File: src/rtl/apb2axi_apb_initiator.sv
`default_nettype none
// ============================================================================
// Module      : apb2axi_apb_initiator
// Description : Burst-command to APB initiator. It accepts one read or write
//               burst of 1..16 beats and runs one APB transfer per beat.
//               Addresses step by 4 and wrap at 2^APB_ADDR_W. It returns one
//               response per beat, and PSLVERR does not abort the burst.
// Options     : APB_INITIATOR_TIMEOUT_EN - when defined, an ACCESS phase that
//               waits TIMEOUT_CYC cycles without PREADY is abandoned and the
//               beat is reported as an error.
// Revision    : 1.0 - initial release
// ============================================================================
module apb2axi_apb_initiator #(
  parameter int APB_ADDR_W  = 32,
  parameter int APB_DATA_W  = 32,
  parameter int TIMEOUT_CYC = 256
) (
  input  logic                  PCLK,
  input  logic                  PRESETn,
  // command channel
  input  logic                  cmd_valid,
  output logic                  cmd_ready,
  input  logic                  cmd_write,
  input  logic [APB_ADDR_W-1:0] cmd_addr,
  input  logic [3:0]            cmd_len,
  // write data channel
  input  logic                  wd_valid,
  output logic                  wd_ready,
  input  logic [APB_DATA_W-1:0] wd_data,
  // response channel
  output logic                  rsp_valid,
  input  logic                  rsp_ready,
  output logic [APB_DATA_W-1:0] rsp_rdata,
  output logic                  rsp_err,
  output logic                  rsp_last,
  // APB initiator port
  output logic [APB_ADDR_W-1:0] PADDR,
  output logic [APB_DATA_W-1:0] PWDATA,
  output logic                  PWRITE,
  output logic                  PSEL,
  output logic                  PENABLE,
  input  logic [APB_DATA_W-1:0] PRDATA,
  input  logic                  PREADY,
  input  logic                  PSLVERR
);

  typedef enum logic [2:0] {
    S_IDLE   = 3'd0,
    S_WDATA  = 3'd1,
    S_SETUP  = 3'd2,
    S_ACCESS = 3'd3,
    S_RESP   = 3'd4
  } state_t;

  state_t     state;
  state_t     state_next;
  logic [3:0] len;
  logic [3:0] beat;
  logic       last_beat;
  logic       tmo_hit;

  assign last_beat = (beat == len);

`ifdef APB_INITIATOR_TIMEOUT_EN
  localparam int TMO_W = $clog2(TIMEOUT_CYC + 1);

  logic [TMO_W-1:0] tmo_cnt;

  // Fires on the ACCESS cycle that would make TIMEOUT_CYC cycles without PREADY
  assign tmo_hit = (state == S_ACCESS) && !PREADY &&
                   (tmo_cnt == TMO_W'(TIMEOUT_CYC - 1));

  // Wait counter: cleared in SETUP so each ACCESS phase starts from zero
  always_ff @(posedge PCLK) begin
    if (!PRESETn) begin
      tmo_cnt <= '0;
    end else if (state == S_SETUP) begin
      tmo_cnt <= '0;
    end else if ((state == S_ACCESS) && !PREADY) begin
      tmo_cnt <= tmo_cnt + TMO_W'(1);
    end
  end
`else
  localparam int unused_timeout_cyc = TIMEOUT_CYC;

  assign tmo_hit = 1'b0;
`endif

  // State register
  always_ff @(posedge PCLK) begin
    if (!PRESETn) begin
      state <= S_IDLE;
    end else begin
      state <= state_next;
    end
  end

  // Next-state decode and state-derived handshake/APB control outputs
  always_comb begin
    state_next = state;
    cmd_ready  = 1'b0;
    wd_ready   = 1'b0;
    rsp_valid  = 1'b0;
    rsp_last   = 1'b0;
    PSEL       = 1'b0;
    PENABLE    = 1'b0;
    case (state)
      S_IDLE: begin
        // Held low while reset is applied so nothing is taken during reset
        cmd_ready = PRESETn;
        if (cmd_valid) begin
          state_next = cmd_write ? S_WDATA : S_SETUP;
        end
      end
      S_WDATA: begin
        wd_ready = 1'b1;
        if (wd_valid) begin
          state_next = S_SETUP;
        end
      end
      S_SETUP: begin
        PSEL       = 1'b1;
        state_next = S_ACCESS;
      end
      S_ACCESS: begin
        PSEL    = 1'b1;
        PENABLE = 1'b1;
        if (PREADY || tmo_hit) begin
          state_next = S_RESP;
        end
      end
      S_RESP: begin
        rsp_valid = 1'b1;
        rsp_last  = last_beat;
        if (rsp_ready) begin
          if (last_beat) begin
            state_next = S_IDLE;
          end else begin
            state_next = PWRITE ? S_WDATA : S_SETUP;
          end
        end
      end
      default: begin
        state_next = S_IDLE;
      end
    endcase
  end

  // Command, APB address/data and response capture
  always_ff @(posedge PCLK) begin
    if (!PRESETn) begin
      PADDR     <= '0;
      PWDATA    <= '0;
      PWRITE    <= 1'b0;
      len       <= '0;
      beat      <= '0;
      rsp_rdata <= '0;
      rsp_err   <= 1'b0;
    end else begin
      case (state)
        S_IDLE: begin
          if (cmd_valid) begin
            PADDR  <= cmd_addr;
            PWRITE <= cmd_write;
            len    <= cmd_len;
            beat   <= '0;
          end
        end
        S_WDATA: begin
          if (wd_valid) begin
            PWDATA <= wd_data;
          end
        end
        S_ACCESS: begin
          if (PREADY) begin
            rsp_rdata <= PWRITE ? '0 : PRDATA;
            rsp_err   <= PSLVERR;
          end else if (tmo_hit) begin
            rsp_rdata <= '0;
            rsp_err   <= 1'b1;
          end
        end
        S_RESP: begin
          // Full-width increment; the low two address bits are carried as given
          if (rsp_ready && !last_beat) begin
            PADDR <= PADDR + APB_ADDR_W'(4);
            beat  <= beat + 4'd1;
          end
        end
        default: begin
        end
      endcase
    end
  end

endmodule
`default_nettype wire

File: config.mk
export PLATFORM = asap7
export DESIGN_NAME = apb2axi_apb_initiator
export DESIGN_NICKNAME = d
export VERILOG_FILES = /design/src/rtl/apb2axi_apb_initiator.sv
export SDC_FILE = /design/constraint.sdc
export NUM_CORES = 1
export LEC_CHECK = 0
export BUFFER_PORTS_ARGS = -buffer_cell BUFx2_ASAP7_75t_R
export CAP_MARGIN = 20
export CORE_ASPECT_RATIO = 1.25
export CORE_UTILIZATION = 52
export CORNER = BC
export CTS_CLUSTER_SIZE = 25
export DETAILED_ROUTE_END_ITERATION = 6
export PLACE_DENSITY = 0.82
export SETUP_SLACK_MARGIN = 20.0
export SYNTH_ARGS = -nofsm -noshare
export SYNTH_HDL_FRONTEND = slang
export SYNTH_SLANG_ARGS = --single-unit
File: constraint.sdc
# times in ps, capacitances in fF
create_clock -name PCLK -period 230 [get_ports PCLK]
set_input_delay 23 -clock PCLK [delete_from_list [all_inputs] [get_ports PCLK]]
set_output_delay 23 -clock PCLK [all_outputs]
set_load 5 [all_outputs]
== After elaboration in Yosys (flattened, before gate mapping) ==
Index checks and enable logic that the tools add are counted.
Storage, ports and cells
  output and inout port bits: 104
  bits of input ports: 108
  flip-flop bits (word level): 109
  logic and storage cells: 53
Operators by class
  equal/unequal tests: 10
  reductions and logical operators: 10
  add/sub/neg operators: 2
  mux-type cells: 23
Operators by type and width (number)
  32-bit 2-to-1 mux: 4
  32-bit case mux with 2 select lines: 1
  32-bit by 3-bit adder with 32-bit output (second input constant): 1
  3-bit case mux with 5 select lines: 1
  3-bit 2-to-1 mux: 4
  2-bit inequality test (second input constant): 5
  4-bit 2-to-1 mux: 2
  4-bit case mux with 2 select lines: 1
  1-bit 2-to-1 mux: 7
  3-bit by 2-bit == test with 1-bit output (second input constant): 2
  2-bit 2-to-1 mux: 3
  2-bit AND reduction: 3
  4-bit by 1-bit adder with 4-bit output (second input constant): 1
  4-bit == test: 1
  4-bit AND reduction: 1
  3-bit by 1-bit == test with 1-bit output (second input constant): 1
  3-bit == test (second input constant): 1
  3-bit logical NOT: 1
  3-bit AND reduction: 1
  2-bit nonzero test: 1
  2-bit OR reduction: 1
  1-bit logical AND: 1
  1-bit logical NOT: 1

== Depth between registers and ports, before layout ==
Gate-level depths: netlist of the first run.
  depth in word-level cells: 5
  gate-level depth with buffers: 8
  depth with buffers taken out: 6

== Worst setup path before layout of the first run ==
No wires, ideal clock.
  path kind: register to register
  from: reg state[1]
  to: reg rsp_rdata[19]
  data required time: 214.9 ps
  cell stages (with the launch flop): 8
  period minus slack after synthesis: 216.5 ps
  data arrival time: 201.4 ps
  buffers on the path: 2
  setup time: 15.1 ps
  slack: 13.5 ps
  cell sequence: DFFHQNx1 -> INVx1 -> AND3x1 -> AND2x2 -> BUFx2 -> BUFx2 -> AND3x1 -> OA21x2
On the way
  longest elaborated chain between the ends: 2
RTL lines
  start, declared: line 55  | state_t state;
  start signal, assigned: line 94  | state <= state_next;
  3-bit by 2-bit == test with 1-bit output: line 160  | case (state)
  2-bit AND reduction (no line)
  end signal, assigned: line 176  | rsp_rdata <= PWRITE ? '0 : PRDATA;
  end, declared: line 33  | output logic [APB_DATA_W-1:0] rsp_rdata,
No other way between the ends.
A chain may end at the register's enable or synchronous reset.

== Final worst setup path of the first run ==
  from: reg state[1]
  to: reg rsp_rdata[0]
Same word-level chain as after synthesis.

==> qor.csv, run 1 <==
metric;value;unit
DRT Wirelength;2374;um
max-cap check violation count;0;
wl on M2;756;um
Worst Setup End Kind;flop;
total power;1.923;mW
die area;213.7;um2
Worst EP required;273;ps
setup tns final;0;ps
Post-Syn Area;82.67;um2
hold slack;1.980;ps
Initial Util;53.45;%
Post-DRT Antenna Nets;0;
crit-path cells;BUFx3 -> INVx1 -> AND3x2 -> AND2x2 -> BUFx6f -> AND3x1 -> OA21x2;
number of synthesized register bits;109;
Die X;13.28;um
WP depth;7;
VDD IR-drop max;0.009798;V
Worst Tran Pin Value;63.84;ps
proportion of synthesized chip area in sequential cells;38.45;%
Max Clk Rate;4.749;GHz
CTS Buffer Depth;2;
normalized max-slew margin;80.05;%
clock latency on the worst-skew pair;52;ps
GRT Total Usage;12.58;%
r2r endpoint;rsp_rdata[0];
I/O Pins;212;
CP Max Fanout;20;
H-tree depth;3;
average wire per standard cell;2.077;um
DR pass1 iterations;4;
total clock sinks;109;
synth top area cells;DFFHQNx1, OA211x2, OA21x2;
Final GP Congestion;0.5685;
vias per cell;6.934;
Mapped Cells;691;
Layout area overhead;37.78;%
Core Area;154.7;um2
pwr dens;16880;nW/um2
CTS clock-pin slew for the worst setup and hold paths;25;ps
Final Non-Filler Cells;1143;
WL M4;303;um
CP Data Arrival Time;254;ps
DP HPWL;1524;um
Post-synth top cells;INVx1, DFFHQNx1, AO21x1;
largest area contributor in the netlist;DFFHQNx1;
Warnings, synthesis;1;
first-pass GRT wire length;3514;um
placed inst area;100.6;um2
FF-to-FF Start;state[1];
min Tclk post-route;210.6;ps
number of global-route vias before repair;7284;
Main synth FF type;DFFHQNx1;
worst path buffer plus inverter count;3;
DR vias;7925;
row count;51;
DRC;0;
critical path startpoint category;flop;
CP top delay family;simple AND/OR/NAND/NOR gates;
Final setup viols;0;
dpl cells;987;
CTS tree;done;
Setup Skew;4.324;ps
slowest CP cell;DFFHQNx1;
pin count of the biggest net entering global routing;54;
Critical Path End;rsp_rdata[0];
Die H;16.10;um
top-count cell post-synth;INVx1;
Max stage delay on crit path;43;ps
average size of a mapped cell;0.1196;um2
Port Buffer Count;211;
Worst Setup SP;state[1];
critical path class;reg2reg;
syn_nets;799;
M3 wire length;1184;um
root buf cell;BUFx4;
total global routing overflow;0;
Pleak;75.63;nW
r2r setup slk;19;ps
synth unique cells;35;
number of nets in the layout;1144;
RSZ-0062 raised after global routing;yes;
Worst R2R Path Depth;7;
Min-Delay Path Class;in2reg;
ratio of cells with drive above 1 in the final layout;55.14;%
top-area cell type share of the netlist area;38.45;%
Final Max Slew Viols;0;
final worst path period share;91.56;%
TritonCTS Buffers;9;
DR iter-0 viols;188;
antenna cell count;0;
final hold vios;0;
post-route cell area;113.9;um2
Synth async-reset ratio;0;%
status;completed;
sequential cells by signal, summed over array words and instances (netlist names):
register	count
PWRITE	1
len	4
rsp_rdata	32
rsp_err	1
PWDATA	32
beat	4
PADDR	32
state	3
worst min-delay path: cells and delay by family:
family | cells | cell delay, ps
buf+inv | 1 | 10
compound gates | 2 | 34
layout by cell type, fill, tap and decap left out, types with 5 or more instances in the layout:
master    netlist  routed
OR3x1          15      15
BUFx3           3      50
OR5x1           5       5
INVx1         119     116
DFFHQNx1      109     106
BUFx2          49     324
NOR2x1         36      36
BUFx6f          1       8
AO21x1         62      62
OA21x2         54      54
OAI21x1        12      12
AO32x1         21      21
BUFx4           0      11
AND2x2         21      19
OR4x1          23      22
NAND2x1        18      17
OA211x2        56      58
AND3x1         39      37
OR2x2          11      11
stage by stage:
stage | worst slack, ps | util, %
6_report | 19.41 | 73.64
5_1_grt | 15.16 | 73.64
2_1_floorplan | 17.70 | -
3_3_place_gp | 7.069 | 65.03
3_5_place_dp | 5.184 | 65.03
4_1_cts | 8.560 | 71.29
area by class of cell:
type	instances	area, um2
clock buffers	10	1.035
flip-flops and latches	109	31.83
repair buffers	387	30.01
inverters	119	5.249
well taps	102	2.974
multi-input cells	410	42.03
clock inverters	6	0.7727
fillers	752	40.77
repair_timing:
item / 4_1_cts / 5_1_grt
gates cloned: 1 / 3
hold buffers: 90 / 25
endpoints found under the setup margin: 14 / 25
pin swaps: 3 / 9
resized for setup: 13 / 11
endpoints found under the hold margin: 83 / 25
setup buffers: 8 / 13
worst min-delay path by stage:
stage	start	to	slack (ps)	cells past startpoint
after floorplan	cmd_addr[20]	PADDR[20]	31	2
after global placement	beat[2]	beat[2]	44	1
after detailed placement	cmd_addr[20]	PADDR[20]	44	3
after CTS	cmd_addr[21]	PADDR[21]	0.03	3
after global routing	wd_data[28]	PWDATA[28]	0.1	3
final	cmd_addr[3]	PADDR[3]	2	3
logic make-up after synthesis:
logic type | Yosys count | share of synthesized area (%)
compound gates | 218 | 28.10
simple gates | 182 | 20.51
flops | 109 | 38.45
xor+xnor | 8 | 1.552
buf+inv | 174 | 11.39
report_power, final:
group	internal, mW	switching (mW)
Sequential	0.808	0.0432
Clock	0.125	0.266
Combinational	0.334	0.347
per-layer routing:
layer	track usage (%)	vias to the layer above	share of wire, %
M3	26.09	709	50
M5	4.294	0	5.5
M4	3.485	154	13
M7	0	-	0
M2	27.31	3998	32
M6	0	0	0
M1	-	3064	-
(Power assumes the default switching activity.)
==> run 2, diff against run 1 <==
--- a/config.mk
+++ b/config.mk
@@ -5,7 +5,7 @@
 export SDC_FILE = /design/constraint.sdc
 export NUM_CORES = 1
 export LEC_CHECK = 0
-export BUFFER_PORTS_ARGS = -buffer_cell BUFx2_ASAP7_75t_R
+export BUFFER_PORTS_ARGS = -buffer_cell BUFx4_ASAP7_75t_R
 export CAP_MARGIN = 20
 export CORE_ASPECT_RATIO = 1.25
 export CORE_UTILIZATION = 52
==> qor.csv, run 2 (synthesis results as in run 1) <==
metric;value;unit;change
status;completed;;
root buf cell;BUFx4;;
CP top delay family;compound AO/OA/AOI/OAI gates;;
Die X;13.28;um;unchanged
critical path startpoint category;flop;;
total global routing overflow;0;;unchanged
max-cap check violation count;0;;unchanged
number of global-route vias before repair;7289;;+0.069%
setup tns final;0;ps;unchanged
Setup Skew;3.210;ps;-1.114 ps
ratio of cells with drive above 1 in the final layout;52.19;%;-3.0 points
hold slack;1.599;ps;-0.3806 ps
vias per cell;7.068;;+1.9%
storage element area;31.83;um2;unchanged
Core Area;154.7;um2;unchanged
Final setup viols;0;;unchanged
CP Max Fanout;16;;-20%
CTS tree;done;;
GRT Total Usage;12.45;%;-0.13 points
final hold vios;0;;unchanged
H-tree depth;3;;unchanged
number of nets in the layout;1088;;-4.9%
final worst path period share;90.25;%;-1.3 points
row count;51;;unchanged
crit-path cells;XNOR2x2 -> AND4x1 -> BUFx3 -> AO211x2 -> BUFx6f -> AO221x1 -> OA211x2;;
Final Max Slew Viols;0;;unchanged
Initial Util;53.45;%;unchanged
DRT Wirelength;2265;um;-4.6%
antenna cell count;0;;unchanged
CTS clock-pin slew for the worst setup and hold paths;23;ps;-3 ps
DRC;0;;unchanged
Port Buffer Count;211;;unchanged
Final GP Congestion;0.5543;;-2.5%
Layout area overhead;40.09;%;
commonest non-fill, non-tap cells in the layout;BUFx4, INVx1, DFFHQNx1, BUFx2, AO21x1;;
TritonCTS Buffers;9;;unchanged
I/O Pins;212;;unchanged
pin count of the biggest net entering global routing;66;;+22%
Worst EP required;272;ps;about the same
Die H;16.10;um;unchanged
clock latency on the worst-skew pair;50;ps;-2 ps
normalized max-slew margin;49.13;%;-31 points
total power;1.979;mW;+2.9%
DP HPWL;1593;um;+4.5%
critical path class;reg2reg;;
Min-Delay Path Class;in2reg;;
Worst Setup End Kind;flop;;
die area;213.7;um2;unchanged
total clock sinks;109;;unchanged
average wire per standard cell;2.088;um;+0.51%
Max stage delay on crit path;49;ps;+6 ps
RSZ-0062 raised after global routing;yes;;
DR iter-0 viols;182;;-3.2%
CP Data Arrival Time;250;ps;-4 ps
min Tclk post-route;207.6;ps;-3.028 ps
most common cell after layout, fill and taps aside;BUFx4;;
Post-DRT Antenna Nets;0;;unchanged
Multi-input gate area;41.71;um2;-0.76%
Worst Tran Pin Value;162.8;ps;+98.95 ps
fillers;727;;-3.3%
first-pass GRT wire length;3503;um;-0.31%
DR pass1 iterations;4;;unchanged
VDD IR-drop max;0.008122;V;-17%
DR vias;7669;;-3.2%
pwr dens;17090;nW/um2;+1.2%
CTS Buffer Depth;2;;unchanged
worst path buffer plus inverter count;2;;-1
Regs by FF count;PADDR (32), PWDATA (32), rsp_rdata (32);;
Pleak;80.27;nW;+6.1%
slowest CP cell;DFFHQNx1;;
Max Clk Rate;4.818;GHz;+1.5%
-- run 2: changes by cell type in the layout (fill, tap and decap cells not counted), sizes merged --
cell and change:
INV -3, CKINVDC -1, OA211 -2, BUF -52
-- run 2: worst paths after layout --
check            start            to  slack (ps)  cells after the start
min reg2reg    rsp_err       rsp_err          52                      2
max reg2reg    beat[2]      PADDR[2]          22                      7
min          PRDATA[6]  rsp_rdata[6]           2                      3
max            beat[2]      PADDR[2]          22                      7
-- run 2: repair_timing --
item                       4_1_cts  5_1_grt
pin swaps                        5        2
hold buffers                    47       20
cloned                           2        0
gates resized for setup         16       12
setup buffers                   16        7
setup endpoints to repair        8       21
hold endpoints to repair        47       20
-- run 2: cell type report --
cell class | count | share of cell area [%]
multi-input cells | 408 | 36.02
repair buffers | 333 | 27.87
flip-flops and latches | 109 | 27.48
inverters | 119 | 4.532
well taps | 102 | 2.568
clock buffers | 12 | 1.372
clock inverters | 2 | 0.1511
-- run 2: worst register-to-register path, stage delays in order (launching register included) --
cell      delay (ps)
DFFHQNx1          49
XNOR2x2           26
AND4x1            27
BUFx3             16
AO211x2           24
BUFx6f            18
AO221x1           22
OA211x2           19
-- run 2: stage by stage --
step	util [%]	worst slack, ps	instance area [um2]	instances
finish	74.88	22.43	115.8	1085
global route	74.88	16.14	115.8	1085
CTS	73.27	17.07	113.3	1058
detailed placement	68.48	11.36	105.9	979
global placement	68.48	15.60	105.9	979
floorplan	-	17.70	82.76	691
-- run 2: routing by layer --
layer	routed length (um)	GRT usage, %
M2	741	25.83
M3	1128	26.25
M4	252	2.910
M5	142	5.580
M6	0	0
M7	0	0
-- run 2: report_power, final --
part	leakage (nW)	internal, mW	switching (mW)
clock	1.45	0.179	0.240
combinational	60.9	0.375	0.333
sequential	18.0	0.808	0.0444
==> run 3, diff against run 2 <==
--- a/config.mk
+++ b/config.mk
@@ -5,10 +5,11 @@
 export SDC_FILE = /design/constraint.sdc
 export NUM_CORES = 1
 export LEC_CHECK = 0
+export ABC_AREA = 1
 export BUFFER_PORTS_ARGS = -buffer_cell BUFx4_ASAP7_75t_R
 export CAP_MARGIN = 20
 export CORE_ASPECT_RATIO = 1.25
-export CORE_UTILIZATION = 52
+export CORE_UTILIZATION = 53
 export CORNER = BC
 export CTS_CLUSTER_SIZE = 25
 export DETAILED_ROUTE_END_ITERATION = 6
==> qor.csv, run 3 <==
metric;value;unit;change
status;completed;;
DR vias;7401;;-3.5%
M3 wire length;1119;um;-0.80%
slowest CP cell;DFFHQNx2;;
pin count of the biggest net entering global routing;51;;-23%
CP top delay family;buffers and inverters;;
Worst EP required;207;ps;-65 ps
Final GP Congestion;0.5693;;+2.7%
DR pass1 iterations;4;;unchanged
critical path startpoint category;flop;;
fillers;819;;+13%
VDD IR-drop max;0.005011;V;-38%
root buf cell;BUFx4;;
Final Max Slew Viols;0;;unchanged
RSZ-0062 raised after global routing;yes;;
Clock Power Share;19.9;%;-1.3 points
synth unique cells;30;;-14%
average wire per standard cell;1.984;um;-5.0%
worst path buffer plus inverter count;2;;unchanged
CTS clock-pin slew for the worst setup and hold paths;25;ps;+3 ps
synth top area cells;DFFHQNx1, NAND2x1, OA211x2;;
post-route cell area;124.0;um2;+7.1%
top-count cell post-synth;INVx1;;
critical path class;reg2out;;
largest area contributor in the netlist;DFFHQNx1;;
storage element area;31.83;um2;unchanged
total global routing overflow;0;;unchanged
min Tclk post-route;217.3;ps;+9.707 ps
die area;223.6;um2;+4.6%
Multi-input gate area;49.53;um2;+19%
placed inst area;112.7;um2;+6.5%
CP Data Arrival Time;194;ps;-56 ps
switching power;0.7519;mW;+22%
Warnings, synthesis;1;;unchanged
Die H;16.47;um;+2.3%
total clock sinks;109;;unchanged
TritonCTS Buffers;9;;unchanged
CTS Buffer Depth;2;;unchanged
final hold vios;0;;unchanged
number of global-route vias before repair;7177;;-1.5%
setup tns final;0;ps;unchanged
Mapped Cells;741;;+7.2%
Setup Skew;3.906;ps;+0.6957 ps
max-cap check violation count;0;;unchanged
Port Buffer Count;211;;unchanged
Pleak;81.18;nW;+1.1%
Die X;13.58;um;+2.3%
WL M4;298;um;+18%
pwr dens;16870;nW/um2;-1.3%
number of nets in the layout;1134;;+4.2%
most common cell after layout, fill and taps aside;BUFx4;;
antenna cell count;0;;unchanged
DP HPWL;1579;um;-0.85%
ratio of cells with drive above 1 in the final layout;46.36;%;-5.8 points
proportion of synthesized chip area in sequential cells;35.80;%;-2.7 points
clock latency on the worst-skew pair;52;ps;+2 ps
Min-Delay Path Class;in2reg;;
Post-DRT Antenna Nets;0;;unchanged
DR iter-0 viols;135;;-26%
CTS tree;done;;
commonest non-fill, non-tap cells in the layout;BUFx4, INVx1, DFFHQNx1, NAND2x1, NOR2x1;;
final worst path period share;94.47;%;+4.2 points
CP Max Fanout;30;;+14
Regs by FF count;PADDR (32), PWDATA (32), rsp_rdata (32);;
GRT Total Usage;11.85;%;-0.60 points
internal power;1.341;mW;-1.6%
Final setup viols;0;;unchanged
first-pass GRT wire length;3382;um;-3.5%
Post-synth top cells;INVx1, DFFHQNx1, NAND2x1;;
Max stage delay on crit path;50;ps;about the same
Initial Util;53.95;%;+0.50 points
H-tree depth;3;;unchanged
number of synthesized register bits;109;;unchanged
crit-path cells;NAND2x2 -> NOR2x2 -> BUFx10 -> BUFx4f;;
Worst Tran Pin Value;75.68;ps;-87.11 ps
top-area cell type share of the netlist area;35.80;%;-2.7 points
Layout area overhead;39.69;%;
wl on M2;738;um;-0.40%
Core Area;164.6;um2;+6.4%
combinational share of power;38.6;%;+2.8 points
DRT Wirelength;2256;um;-0.40%
average size of a mapped cell;0.1198;um2;+0.16%
DRC;0;;unchanged
normalized max-slew margin;76.35;%;+27 points
Max Clk Rate;4.603;GHz;-4.5%
I/O Pins;212;;unchanged
switch share;35.93;%;+4.8 points
vias per cell;6.509;;-7.9%
Seq pwr share;41.5;%;-1.6 points
Worst Setup End Kind;output pin;;
Main synth FF type;DFFHQNx1;;
Synth async-reset ratio;0;%;unchanged
Post-Syn Area;88.79;um2;+7.4%
row count;53;;+3.9%
syn_nets;849;;+6.3%
==> run 3: cell families after synthesis <==
logic type	share of synthesized area, %
AND/OR/NAND/NOR	25.91
AO/OA/AOI/OAI	26.50
XOR/XNOR	2.003
flip-flops	35.80
buffers and inverters	9.787
==> run 3: area by class of cell <==
cell class | count | share of cell area, %
multi-input combinational | 469 | 39.93
sequential | 109 | 25.66
timing repair buffer | 314 | 25.38
inverter | 123 | 4.467
tap | 106 | 2.492
clock inverter | 6 | 1.234
clock buffer | 10 | 0.8346
==> run 3: power groups by stage <==
stage          Sequential (mW)  Combinational, mW  Clock [mW]
3_3_place_gp             0.896              0.674           0
5_1_grt                  0.872              0.835       0.438
4_1_cts                  0.867              0.720       0.421
2_1_floorplan            0.893              0.471           0
3_5_place_dp             0.896              0.678           0
6_report                 0.868              0.808       0.417
==> run 3: metrics by stage <==
step	setup WS, ps	cells	power [mW]	util, %	hold slack, ps
global route	4.936	1137	2.145	75.36	-0.03271
global placement	13.02	1039	1.571	68.50	43.27
CTS	8.662	1110	2.008	72.87	0.07981
floorplan	8.432	741	1.365	-	28.57
detailed placement	8.121	1039	1.574	68.50	43.40
finish	12.73	1137	2.093	75.36	0.3315
==> run 3: worst paths after layout <==
check                                  start         to  slack [ps]  depth (start not counted)
worst min register to register      PADDR[7]   PADDR[7]          44                          1
worst max-delay path                state[1]  rsp_valid          13                          4
worst max register to register      state[0]  PADDR[24]          15                         11
worst min-delay path            cmd_addr[13]  PADDR[13]         0.3                          5
==> run 3: routing by layer <==
layer  GRT usage, %  up-vias  share of wire [%]
M1                -     2956                  -
M2            23.16     3830                 33
M3            24.36      502                 50
M4            6.581      113                 13
M5            3.915        0                4.4
M6                0        0                  0
M7                0        -                  0
==> run 3: worst min-delay path, stage by stage <==
cell and delay [ps]:
BUFx4 15, INVx1 6, OAI22x1 6, NAND2x1 8
AOI21x1 7
==> run 3: timing repair <==
item / 4_1_cts / 5_1_grt
gates cloned: 0 / 5
setup endpoints to repair: 25 / 32
hold buffers: 46 / 2
resized for setup: 15 / 31
setup buffers: 9 / 20
hold endpoints to repair: 44 / 2
pin swaps: 5 / 13
